## src/rtl/cfs_cdc_tx_ctrl.sv

```systemverilog
// Source side of a 4-phase req/ack CDC handshake: latches a word, raises cdc_req and tracks the synchronized ack.
// Optional wait-state timeout abort is compiled in with macro CFS_CDC_TIMEOUT_EN.
module cfs_cdc_tx_ctrl #(
  parameter int DATA_WIDTH  = 32,
  parameter int SYNC_STAGES = 2,
  parameter int TIMEOUT     = 255
) (
  input  logic                  clk,
  input  logic                  reset,
  input  logic                  push_valid,
  input  logic [DATA_WIDTH-1:0] push_data,
  output logic                  push_ready,
  output logic                  cdc_req,
  output logic [DATA_WIDTH-1:0] cdc_data,
  input  logic                  cdc_ack,
  output logic                  busy,
  output logic                  done,
  output logic                  err
);

  if (SYNC_STAGES < 2) begin : g_bad_sync_stages
    $error("cfs_cdc_tx_ctrl: SYNC_STAGES must be at least 2");
  end
  if ((TIMEOUT < 1) || (TIMEOUT > 65535)) begin : g_bad_timeout
    $error("cfs_cdc_tx_ctrl: TIMEOUT must be in 1..65535");
  end

  typedef enum logic [1:0] {
    IDLE = 2'd0,
    REQ  = 2'd1,
    REL  = 2'd2
  } state_t;

  state_t                 state_r;
  state_t                 state_next_s;
  logic [SYNC_STAGES-1:0] ack_sync_r;
  logic                   ack_s;
  logic                   accept_s;
  logic                   req_next_s;
  logic                   done_next_s;
  logic                   err_next_s;
  logic                   load_s;

`ifdef CFS_CDC_TIMEOUT_EN
  localparam logic [15:0] TO_LAST = 16'(TIMEOUT - 1);

  logic [15:0] to_cnt_r;
  logic        to_hit_s;
  logic        abort_r;
  logic        abort_next_s;

  assign to_hit_s = (to_cnt_r == TO_LAST);

  // Wait-state cycle counter: restarts on every state change, counts while in REQ/REL.
  always_ff @(posedge clk or posedge reset) begin
    if (reset) begin
      to_cnt_r <= 16'd0;
    end else if (state_next_s != state_r) begin
      to_cnt_r <= 16'd0;
    end else if (state_r != IDLE) begin
      to_cnt_r <= to_cnt_r + 16'd1;
    end else begin
      to_cnt_r <= to_cnt_r;
    end
  end

  // Remembers that REL was entered by a REQ timeout, so its exit must not report done.
  always_ff @(posedge clk or posedge reset) begin
    if (reset) begin
      abort_r <= 1'b0;
    end else begin
      abort_r <= abort_next_s;
    end
  end
`endif

  // Ack synchronizer; only the last stage feeds the control logic.
  always_ff @(posedge clk or posedge reset) begin
    if (reset) begin
      ack_sync_r <= '0;
    end else begin
      ack_sync_r <= {ack_sync_r[SYNC_STAGES-2:0], cdc_ack};
    end
  end

  assign ack_s = ack_sync_r[SYNC_STAGES-1];

  // A lingering ack from the previous handshake must be seen low before a new word goes out.
  assign push_ready = (state_r == IDLE) && !ack_s && !reset;
  assign accept_s   = push_valid && push_ready;

  // Next-state and registered-output decode.
  always_comb begin
    state_next_s = state_r;
    req_next_s   = cdc_req;
    done_next_s  = 1'b0;
    err_next_s   = 1'b0;
    load_s       = 1'b0;
`ifdef CFS_CDC_TIMEOUT_EN
    abort_next_s = abort_r;
`endif
    case (state_r)
      IDLE: begin
        if (accept_s) begin
          state_next_s = REQ;
          req_next_s   = 1'b1;
          load_s       = 1'b1;
`ifdef CFS_CDC_TIMEOUT_EN
          abort_next_s = 1'b0;
`endif
        end else begin
          state_next_s = IDLE;
        end
      end
      REQ: begin
        if (ack_s) begin
          state_next_s = REL;
          req_next_s   = 1'b0;
`ifdef CFS_CDC_TIMEOUT_EN
          abort_next_s = 1'b0;
        end else if (to_hit_s) begin
          state_next_s = REL;
          req_next_s   = 1'b0;
          err_next_s   = 1'b1;
          abort_next_s = 1'b1;
`endif
        end else begin
          state_next_s = REQ;
        end
      end
      REL: begin
        if (!ack_s) begin
          state_next_s = IDLE;
`ifdef CFS_CDC_TIMEOUT_EN
          done_next_s  = !abort_r;
          abort_next_s = 1'b0;
        end else if (to_hit_s) begin
          state_next_s = IDLE;
          err_next_s   = 1'b1;
          abort_next_s = 1'b0;
`else
          done_next_s  = 1'b1;
`endif
        end else begin
          state_next_s = REL;
        end
      end
      default: begin
        state_next_s = IDLE;
        req_next_s   = 1'b0;
      end
    endcase
  end

  // State register and handshake outputs; reset drops cdc_req immediately.
  always_ff @(posedge clk or posedge reset) begin
    if (reset) begin
      state_r <= IDLE;
      cdc_req <= 1'b0;
      busy    <= 1'b0;
      done    <= 1'b0;
      err     <= 1'b0;
    end else begin
      state_r <= state_next_s;
      cdc_req <= req_next_s;
      busy    <= (state_next_s != IDLE);
      done    <= done_next_s;
      err     <= err_next_s;
    end
  end

  // Data word is held from one accepted push to the next.
  always_ff @(posedge clk or posedge reset) begin
    if (reset) begin
      cdc_data <= '0;
    end else if (load_s) begin
      cdc_data <= push_data;
    end else begin
      cdc_data <= cdc_data;
    end
  end

endmodule

```

## config.mk

```make
export PLATFORM = ihp-sg13g2
export DESIGN_NAME = cfs_cdc_tx_ctrl
export DESIGN_NICKNAME = d
export VERILOG_FILES = /design/src/rtl/cfs_cdc_tx_ctrl.sv
export SDC_FILE = /design/constraint.sdc
export NUM_CORES = 1
export LEC_CHECK = 0
export BUFFER_PORTS_ARGS = -buffer_cell sg13g2_buf_2
export CAP_MARGIN = 20
export CORE_MARGIN = 18
export CORE_UTILIZATION = 48
export CTS_CLUSTER_DIAMETER = 60
export DETAILED_ROUTE_END_ITERATION = 8
export PLACE_DENSITY = 0.81
export REMOVE_ABC_BUFFERS = 1
export SLEW_MARGIN = 10
export SYNTH_ARGS = -nofsm -noshare
export SYNTH_HDL_FRONTEND = slang
export SYNTH_SLANG_ARGS = --single-unit
```

## constraint.sdc

```tcl
create_clock -name clk -period 1.3 [get_ports clk]
set_clock_uncertainty 0.2 [all_clocks]
set_input_delay 0.13 -clock clk [delete_from_list [all_inputs] [get_ports clk]]
set_output_delay 0.13 -clock clk [all_outputs]
set_load 0.01 [all_outputs]
```

[Word level (Yosys, flattened, before mapping)]
Index checks and enable logic that the tools add are counted.
Word-level totals
  register bits after elaboration: 39
  output and inout port bits: 37
  logic and storage cells: 30
Cells by class
  equal/unequal tests: 4
  muxes and demuxes: 11
  bitwise gates (word level): 1
  reduce and logical (&&, ||, !) cells: 8
Operators by type and width (count)
  $mux W1: 7
  $pmux W2 S3: 1
  $mux W2: 2
  $ne A2 B2 Y1 const B: 2
  $logic_and A1 B1 Y1: 3
  $pmux W1 S3: 1
  $reduce_and A3 Y1: 1
  $eq A2 B1 Y1 const B: 1
  $eq A2 B2 Y1 const B: 1
  $logic_not A1 Y1: 2
  $logic_not A2 Y1: 1
  $reduce_bool A2 Y1: 1
  $not A1 Y1: 1

[Logic depth before layout (Yosys ltp)]
Gate-level depths: netlist of the first run.
  word-level depth: 7
  depth in mapped cells: 5

[Worst setup path before layout of the first run]
No wires, ideal clock.
  kind: register to register
  from: register state_r[0]
  to: register cdc_data[10]
  library setup time: 118 ps
  arrival time: 806 ps
  path slack: 176 ps
  cell stages (with the launch flop): 6
  cells stage by stage: dfrbpq_1 -> nor4_2 -> nand2_2 -> buf_8 -> buf_16 -> mux2_1
On the way
  cells in the longest elaborated chain, start to end: 6
Ends and longest elaborated chain
  start, declared: RTL line 34  | state_t state_r;
  start signal, assigned: RTL line 164  | state_r <= state_next_s;
  $logic_not A2 Y1: RTL line 89  | assign push_ready = (state_r == IDLE) && !ack_s && !reset;
  $logic_and A1 B1 Y1 (2 in series): RTL line 89
  via push_ready: RTL line 12  | output logic push_ready,
  $logic_and A1 B1 Y1: RTL line 90  | assign accept_s = push_valid && push_ready;
  $mux W1: RTL line 104  | if (accept_s) begin
  $mux W1: RTL line 102  | case (state_r)
  end signal, assigned: RTL line 177  | cdc_data <= push_data;
  end signal, assigned: RTL line 179  | cdc_data <= cdc_data;
  end, declared: RTL line 14  | output logic [DATA_WIDTH-1:0] cdc_data,
The timed path passes the listed nets, and every way through them passes these cells.
A chain may end at the register's enable or synchronous reset.

[Worst setup path after layout of the first run]
  from: register state_r[1]
  to: register cdc_data[11]
On the way
  cells in the longest elaborated chain, start to end: 6
Ends and longest elaborated chain (RTL line)
  $logic_not A2 Y1 (*): 89, 102
  $logic_and A1 B1 Y1 (2 in series): 89
  $logic_and A1 B1 Y1: 90
  $mux W1: 104
  $mux W1 (*): 102
Every way passes the cells marked *; elsewhere a longest branch is shown, timed or not.

==> results of run 1 <==
sequential cells by signal, summed over array words and instances (netlist names):
signal and cells:
ack_sync_r 2, busy 1, cdc_data 32, cdc_req 1
done 1, state_r 2
Yosys cell counts, types with 2 or more instances:
cell type / n / area share (%)
o21ai_1: 2 / 0.64
buf_16: 3 / 4.8
inv_1: 2 / 0.39
nand2b_1: 3 / 0.97
mux2_1: 27 / 17
nand2_1: 3 / 0.77
mux2_2: 5 / 3.5
dfrbpq_1: 39 / 68
worst min path at each step:
stage / start / end / slack, ns / cells past startpoint
floorplan: cdc_ack / ack_sync_r[0] / -0.04 / 0
global placement: ack_sync_r[0] / ack_sync_r[1] / -0.02 / 0
detailed placement: ack_sync_r[0] / ack_sync_r[1] / -0.009 / 0
CTS: ack_sync_r[0] / ack_sync_r[1] / 0.001 / 0
global route: ack_sync_r[0] / ack_sync_r[1] / 0.009 / 0
finish: ack_sync_r[0] / ack_sync_r[1] / -0.001 / 0
per-layer routing:
| layer | part of all wire (%) | global-route usage [%] | wire, um |
|---|---|---|---|
| Metal2 | 61 | 20.9 | 3930 |
| Metal3 | 38 | 9.94 | 2420 |
| Metal4 | 1.3 | 0 | 84 |
| Metal5 | 0 | 0 | 0 |
cells by family (layout without fill, tap and decap cells):
kind of cell	Yosys count	in the layout	share of synthesized area [%]
mux	32	32	21.0
other cells	1	1	0.258
simple gates	10	10	3.61
compound gates	3	3	0.967
buf+inv	7	130	6.32
flops	39	39	67.9
metrics by stage:
step / setup TNS, ns / hold WS (ns) / instance area (sq um) / utilization, % / setup WS (ns)
4_1_cts: 0 / 0.00137 / 4100 / 71.0 / 0.0907
6_report: 0 / -0.00115 / 4100 / 71.0 / 0.0781
3_5_place_dp: 0 / -0.00946 / 3420 / 59.3 / 0.104
3_3_place_gp: 0 / -0.0157 / 3420 / 59.3 / 0.144
2_1_floorplan: -4.02 / -0.0378 / 2650 / - / -0.155
5_1_grt: 0 / 0.00938 / 4100 / 71.0 / 0.0240
layout make-up:
type	count	share of cell area, %
tie	1	0.177
clock inverter	1	0.133
clock buffer	9	3.19
timing repair buffer	118	32.0
multi-input combinational	45	17.5
inverter	2	0.266
sequential	39	46.7
power by group:
part	switching, mW	total [mW]	internal [mW]
clock	0.264	0.520	0.256
combinational	0.247	0.632	0.385
sequential	0.112	2.11	2.00
total	0.623	3.26	2.64
critical path: cells and delay by family (launching register included):
kind                   cells  cell delay [ns]
buffers and inverters      2             0.23
multiplexers               1             0.17
flip-flops                 1             0.22
AND/OR/NAND/NOR            2             0.28
==> qor.csv, run 1 <==
metric,value,unit
hold_buffers,33,
die_w,113,um
htreeDepth,3,
crit_arrival,1.12,ns
r2r_slack,0.08,ns
nets,252,
dr.pass1.iters,4,
rsz0062_at_grt,false,
num_io_pins,73,
numPortBuffers,71,
cp_data_required_time,1.20,ns
clock_sinks,39,
reg2reg_depth,5,
drtIter0Drc,38,
clkLatencyLatePin,0.22,ns
postCtsResizedCells,0,
wl_per_cell,29.9,um
netlist_instances,92,
fmax,818,MHz
taps,0,
maxCapViolCount,0,
synth_ff_type,dfrbpq_1,
synth.distinct_cells,16,
slew-limit-headroom,90.4,%
hold_class,reg2reg,
final.fill_count,235,
endpoint,cdc_data[11],
critPathSlowestCell,dfrbpq_1,
gp_congestion,0.580,
regArea,1910,sq um
whs,-0.00115,ns
cts_tree,built,
drv_fanout,0,
cts_buffer_depth,2,
setup-violations-final,0,
grt_pass1_wl,9610,um
rows,20,
drtAntennaViolNets,0,
coreArea,5770,sq um
n_antenna_cell,0,
dieArea,12700,sq um
worst_pin_slew,0.239,ns
startpoint,state_r[1],
final_cells,215,
post-cts-setup-buffers,0,
overflow,0,
cp-end-kind,flop,
report.final.slew_viol_count,0,
critPathMaxFanout,8,
clk_pin_slew,0.05,ns
layout_common_cells,"73 x buf_2, 39 x dfrbpq_1, 33 x dlygate4sd3_1, 27 x mux2_1",
p_total,3.26,mW
yosys_warnings,1,
status,"finished, violations left",
dp.cells,172,
start_util,48.8,%
r2r-end,cdc_data[11],
startpoint_type,flop,
area_delta_synth_final,45.5,%
ys_ff_latch,39,
grt_pass1_vias,1269,
powerDensity,796,nW/um^2
cts_root_buf,buf_4,
max_stage_delay,0.22,ns
path_cells,nor4_2 > nand2_2 > buf_4 > buf_1 > mux2_1,
final.period_utilization,94.0,%
multi_input_area,719,sq um
dp_hpwl,4430,um
antenna_found_initial,0,
grt_max_degree,9,
vias_per_cell,5.32,
p_leak,146,nW
layout-drive-gt1-share,42.3,%
finalCriticalPeriod,1.22,ns
path_class,reg2reg,
violations,negative hold slack,
avgSynthCellArea,30.6,sq um
vias,1144,
synth_seq_area_share,67.9,%
drc_errors,0,
finalWirelength,6430,um
numCtsBuffers,9,
final_common_cell,buf_2,
synth_area,2810,sq um
ir_drop,0.00436,V
die_h,113,um
reg2reg_from,state_r[1],
grtUsageTotal,7.36,%
hold_viol,1,
(Power assumes the default switching activity.)
==> inputs of run 2 (changes only) <==
- ABC_AREA: default -> 1
- CORE_ASPECT_RATIO: default -> 1.25
- CORE_UTILIZATION: 48 -> 40
- PLACE_DENSITY: 0.81 -> 0.68
==> qor.csv, run 2 <==
metric,value,unit,change
status,"finished, final reports clean",,"was finished, violations left"
synth_seq_area_share,64.0,%,was 67.9%
hold_viol,0,,was 1
drv_fanout,0,,unchanged
ys_ff_latch,39,,unchanged
coreArea,7260,sq um,was 5770 sq um
finalWirelength,7370,um,was 6430 um
clock_sinks,39,,unchanged
p_clk_share,15.8,%,was 15.9%
htreeDepth,3,,unchanged
rows,25,,was 20
grt_max_degree,9,,unchanged
crit_arrival,0.92,ns,was 1.12 ns
cp-end-kind,primary output,,was flop
avgSynthCellArea,17.9,sq um,was 30.6 sq um
vias,1645,,was 1144
die_h,133,um,was 113 um
clk_pin_slew,0.04,ns,was 0.05 ns
path_common_cell,buf_4,,
wl_metal2,4390,um,was 3930 um
switchingPower,666,uW,was 623 uW
die_w,113,um,about the same
intPower,2.59,mW,was 2.64 mW
clkLatencyLatePin,0.22,ns,about the same
synth.most_common_cell,nand2_1,,was dfrbpq_1
maxCapViolCount,0,,unchanged
drtAntennaViolNets,0,,unchanged
highest_layer,Metal4,,unchanged
r2r-end,cdc_data[12],,was cdc_data[11]
dieArea,15000,sq um,was 12700 sq um
grt_pass1_wl,11100,um,was 9610 um
final.fill_count,383,,was 235
grtUsageTotal,6.97,%,was 7.36%
dr.pass1.iters,4,,unchanged
nets,335,,was 252
gp_congestion,0.509,,was 0.580
timing.final.ws_setup,0.0540,ns,was 0.0781 ns
synthXorXnorAreaFrac,0.486,%,was 0%
critPathSlowestCell,dfrbpq_2,,was dfrbpq_1
cp_num_buf_inv,3,,was 2
numPortBuffers,71,,unchanged
dr_wl_metal4,176,um,was 84 um
largest_register_ffs,32,,unchanged
synth_ff_type,dfrbpq_1,,unchanged
final.period_utilization,95.8,%,was 94.0%
synth-simple-area-share,30.3,%,was 3.61%
cts_tree,built,,unchanged
layout_common_cells,"72 x buf_2, 67 x nand2_1, 37 x dfrbpq_1, 34 x dlygate4sd3_1, 32 x nand4_1",,"was 73 x buf_2, 39 x dfrbpq_1, 33 x dlygate4sd3_1, 27 x mux2_1"
cp_data_required_time,0.97,ns,was 1.20 ns
vias_per_cell,5.52,,was 5.32
max_stage_delay,0.20,ns,was 0.22 ns
start_util,41.1,%,was 48.8%
report.final.slew_viol_count,0,,unchanged
path_class,reg2out,,was reg2reg
grt_pass1_vias,1660,,was 1269
num_io_pins,73,,unchanged
n_antenna_cell,0,,unchanged
synth_comb_area_leader,simple AND/OR/NAND/NOR gates,,was multiplexers
antenna_found_initial,0,,unchanged
powerDensity,726,nW/um^2,was 796 nW/um^2
reg2reg_depth,5,,unchanged
ir_drop,0.00713,V,was 0.00436 V
power_frac_seq,64.2,%,was 64.7%
dp_hpwl,5450,um,was 4430 um
synth_commonest_cells,"67 x nand2_1, 39 x dfrbpq_1, 32 x nand4_1",,"was 39 x dfrbpq_1, 27 x mux2_1, 5 x mux2_2"
netlist_instances,167,,was 92
area_delta_synth_final,50.3,%,was 45.5%
synth_area_leaders,"dfrbpq_1 64%, nand2_1 16%, nand4_1 12%",,"was dfrbpq_1 68%, mux2_1 17%, buf_16 4.8%"
cts_root_buf,buf_4,,unchanged
reg_top3,"cdc_data x32, ack_sync_r x2, state_r x2",,unchanged
synth_compound_area_share,0.304,%,was 0.967%
setup-violations-final,0,,unchanged
drtIter0Drc,88,,was 38
synth.distinct_cells,14,,was 16
min_to,cdc_data[25],,was ack_sync_r[1]
min_from,push_valid,,was ack_sync_r[0]
synth_area,2980,sq um,was 2810 sq um
startpoint_type,flop,,unchanged
switching_share,20.5,%,was 19.1%
path_cells,nor2_2 > buf_4 > buf_4 > and2_1 > buf_2,,was nor4_2 > nand2_2 > buf_4 > buf_1 > mux2_1
regMostFlops,cdc_data,,unchanged
slew-limit-headroom,91.2,%,was 90.4%
cts_buffer_depth,2,,unchanged
overflow,0,,unchanged
layout-drive-gt1-share,30.5,%,was 42.3%
wl_per_cell,24.7,um,was 29.9 um
worst_pin_slew,0.221,ns,was 0.239 ns
critPathMaxFanout,8,,unchanged
drc_errors,0,,unchanged
fmax,803,MHz,was 818 MHz
numCtsBuffers,9,,unchanged
share_comb_of_total_power,20.0,%,was 19.4%
pre_cts_slack,0.0791,ns,was 0.104 ns
taps,0,,unchanged
hold_class,in2reg,,was reg2reg
finalCriticalPeriod,1.25,ns,was 1.22 ns
p_total,3.26,mW,about the same
p_leak,205,nW,was 146 nW
hold_depth,4,,was 0
critical-path-top-delay-family,buffers and inverters,,was simple AND/OR/NAND/NOR gates
dr_wl_metal3,2810,um,was 2420 um
r2r_slack,0.13,ns,was 0.08 ns
yosys_warnings,1,,unchanged
yosys.area.top_type,dfrbpq_1,,unchanged
synthMuxAreaShare,0,%,was 21.0%
final_common_cell,buf_2,,unchanged
yosysTopAreaCellShare,64.0,%,was 67.9%
reg2reg_from,state_r[0],,was state_r[1]
-- run 2: worst register-to-register path, stage by stage, from the launching register on --
cell and delay (ns):
dfrbpq_1 0.22, nor2_2 0.12, buf_1 0.14, buf_1 0.18, nand4_1 0.15, nand2_1 0.05
-- run 2: final cells by class --
type | instances | area, sq um | share of cell area, %
Tie cell | 1 | 7.26 | 0.162
Timing Repair Buffer | 136 | 1480 | 33.0
Clock buffer | 9 | 131 | 2.91
Clock inverter | 1 | 5.44 | 0.121
Multi-Input combinational cell | 108 | 929 | 20.7
Sequential cell | 39 | 1910 | 42.7
Inverter | 4 | 21.8 | 0.485
-- run 2: logic make-up (layout without fill, tap and decap cells) --
kind of cell	after synthesis	after routing
DFF	39	39
AOI/OAI and AO/OA	1	1
buffers and inverters	19	150
other	1	1
xor gates and xnor gates	1	1
and+or+nand+nor	106	106
-- run 2: how the worst max path moves through the flow --
stage	start	endpoint	slack, ns	cells past startpoint
floorplan	state_r[0]	cdc_data[0]	-0.58	4
global placement	state_r[0]	cdc_data[23]	0.11	5
detailed placement	state_r[0]	cdc_data[8]	0.08	5
CTS	state_r[0]	push_ready	0.02	4
global route	state_r[1]	push_ready	-0.01	5
finish	state_r[1]	push_ready	0.05	5
-- run 2: layer usage --
metal | vias up | GRT usage, %
Metal1 | 858 | -
Metal2 | 755 | 19.6
Metal3 | 32 | 9.37
Metal4 | 0 | 0
Metal5 | - | 0
-- run 2: repair_timing --
item,4_1_cts,5_1_grt
endpoints found under the setup margin,1,15
hold buffers,34,0
pin swaps,0,1
gates resized for setup,2,6
setup buffers,0,1
gates cloned,0,0
hold endpoints to repair,34,0
-- run 2: per-stage QoR --
stage / hold WS [ns] / instance area (sq um) / util, % / instances / TNS (ns)
2_1_floorplan: -0.0378 / 2870 / - / 152 / -20.24
3_3_place_gp: -0.0151 / 3760 / 51.7 / 253 / 0
3_5_place_dp: -0.00954 / 3760 / 51.7 / 253 / 0
4_1_cts: 0.0262 / 4450 / 61.3 / 297 / 0
5_1_grt: 0.00906 / 4490 / 61.8 / 298 / -0.0107
6_report: 0.0232 / 4490 / 61.8 / 298 / 0
-- run 2: power groups by stage --
stage / combinational (mW) / clock (mW) / sequential [mW]
detailed placement: 0.585 / 0 / 2.11
floorplan: 0.182 / 0 / 2.15
CTS: 0.652 / 0.529 / 2.09
global route: 0.719 / 0.579 / 2.11
global placement: 0.573 / 0 / 2.11
finish: 0.652 / 0.514 / 2.09
==> inputs of run 3 (changes only) <==
- CORE_UTILIZATION: 40 -> 48
- PLACE_DENSITY: 0.68 -> 0.8
==> qor.csv, run 3 (synthesized netlist as in run 2, its figures left out) <==
metric,value,unit,change
status,"finished, final reports clean",,unchanged
crit_arrival,1.13,ns,was 0.92 ns
dr.pass1.iters,4,,unchanged
placed_cell_area,3740,sq um,was 3760 sq um
num_io_pins,73,,unchanged
drtAntennaViolNets,0,,unchanged
reg2reg_depth,5,,unchanged
start_util,49.0,%,was 41.1%
cts_buffer_depth,2,,unchanged
maxCapViolCount,0,,unchanged
gp_congestion,0.521,,was 0.509
final_area,4470,sq um,was 4490 sq um
drtIter0Drc,134,,was 88
cts_tree,built,,unchanged
dp_hpwl,5220,um,was 5450 um
numPortBuffers,71,,unchanged
r2r_slack,0.14,ns,was 0.13 ns
rsz0062_at_grt,false,,
powerDensity,729,nW/um^2,was 726 nW/um^2
dieArea,13200,sq um,was 15000 sq um
p_leak,137,nW,was 205 nW
wl_per_cell,24.7,um,about the same
htreeDepth,3,,unchanged
ir_drop,0.00610,V,was 0.00713 V
final_cells,295,,was 298
taps,0,,unchanged
hold_class,in2async,,was in2reg
overflow,0,,unchanged
regMostFlops,cdc_data,,unchanged
rows,23,,was 25
path_class,in2reg,,was reg2out
die_w,107,um,was 113 um
critPathMaxFanout,8,,unchanged
startpoint_type,input port,,was flop
fmax,815,MHz,was 803 MHz
largest_register_ffs,32,,unchanged
clk_pin_slew,0.04,ns,about the same
area_delta_synth_final,49.7,%,was 50.3%
setup-violations-final,0,,unchanged
cp-end-kind,flop,,was primary output
grt_pass1_wl,11100,um,about the same
clock_sinks,39,,unchanged
final_common_cell,buf_2,,unchanged
layout-drive-gt1-share,31.9,%,was 30.5%
die_h,124,um,was 133 um
vias,1632,,was 1645
setup_tns,0,ns,unchanged
clkLatencyLatePin,0.22,ns,about the same
r2r-end,cdc_data[3],,was cdc_data[12]
final.period_utilization,94.3,%,was 95.8%
finalCriticalPeriod,1.23,ns,was 1.25 ns
drc_errors,0,,unchanged
reg_top3,"cdc_data x32, ack_sync_r x2, state_r x2",,unchanged
antenna_found_initial,0,,unchanged
slew-limit-headroom,91.0,%,was 91.2%
finalWirelength,7300,um,was 7370 um
worst_pin_slew,0.227,ns,was 0.221 ns
nets,332,,was 335
reg2reg_from,state_r[0],,unchanged
coreArea,6090,sq um,was 7260 sq um
drv_fanout,0,,unchanged
report.final.slew_viol_count,0,,unchanged
layout_common_cells,"78 x buf_2, 67 x nand2_1, 38 x dfrbpq_1, 35 x dlygate4sd3_1, 32 x nand4_1",,"was 72 x buf_2, 67 x nand2_1, 37 x dfrbpq_1, 34 x dlygate4sd3_1, 32 x nand4_1"
vias_per_cell,5.53,,was 5.52
cts_root_buf,buf_4,,unchanged
grt_max_degree,9,,unchanged
grtUsageTotal,7.86,%,was 6.97%
dp.cells,249,,was 253
hold_viol,0,,unchanged
cp_data_required_time,1.20,ns,was 0.97 ns
grt_pass1_vias,1593,,was 1660
n_antenna_cell,0,,unchanged
numCtsBuffers,9,,unchanged
## run 3: through the flow
step | utilization (%) | worst slack [ns] | total power [mW] | hold slack, ns
after global routing | 73.3 | 0.0166 | 3.41 | 0.0136
after detailed placement | 61.3 | 0.0888 | 2.69 | -0.0158
after floorplan | - | -0.581 | 2.33 | -0.0378
after global placement | 61.3 | 0.162 | 2.67 | -0.0159
after CTS | 72.9 | 0.0254 | 3.26 | 0.0164
final | 73.3 | 0.0735 | 3.26 | 0.0257
## run 3: area by class of cell
type,count,area [sq um]
timing repair buffer,133,1460
multi-input combinational,108,929
fill,271,1620
inverter,4,21.8
clock buffer,9,131
clock inverter,1,5.44
tie,1,7.26
sequential,39,1910
## run 3: what timing repair did
item / 4_1_cts / 5_1_grt
endpoints found under the hold margin: 34 / 0
gates resized for setup: 0 / 4
endpoints found under the setup margin: 0 / 31
hold buffers: 35 / 0
setup buffers: 0 / 1
## run 3: how the worst max path moves through the flow
stage                     startpoint      endpoint  slack [ns]  cells past startpoint
after floorplan           state_r[0]   cdc_data[0]       -0.58                      4
after global placement    state_r[0]  cdc_data[13]        0.16                      5
after detailed placement  state_r[0]  cdc_data[13]        0.09                      5
after CTS                 state_r[0]    push_ready        0.03                      4
after global routing      state_r[1]    push_ready        0.02                      4
final                     push_valid   cdc_data[3]        0.07                      6
## run 3: where the power goes
| group | switching (mW) | internal, mW | total (mW) |
|---|---|---|---|
| Clock | 0.257 | 0.256 | 0.512 |
| Sequential | 0.0971 | 2.00 | 2.09 |
| Combinational | 0.317 | 0.335 | 0.652 |
| Total | 0.671 | 2.59 | 3.26 |
## run 3: per-layer routing
| layer | GRT usage [%] | vias to the layer above | share of wire, % | routed length [um] |
|---|---|---|---|---|
| Metal2 | 22.5 | 752 | 61 | 4480 |
| Metal1 | - | 851 | - | - |
| Metal5 | 0 | - | 0 | 0 |
| Metal4 | 0 | 0 | 2.1 | 154 |
| Metal3 | 10.2 | 29 | 37 | 2670 |
## run 3: critical path, cell delays in order
cell           delay (ns)
dlygate4sd3_1        0.35
buf_2                0.12
buf_2                0.14
buf_1                0.18
nand4_1              0.16
nand2_1              0.05
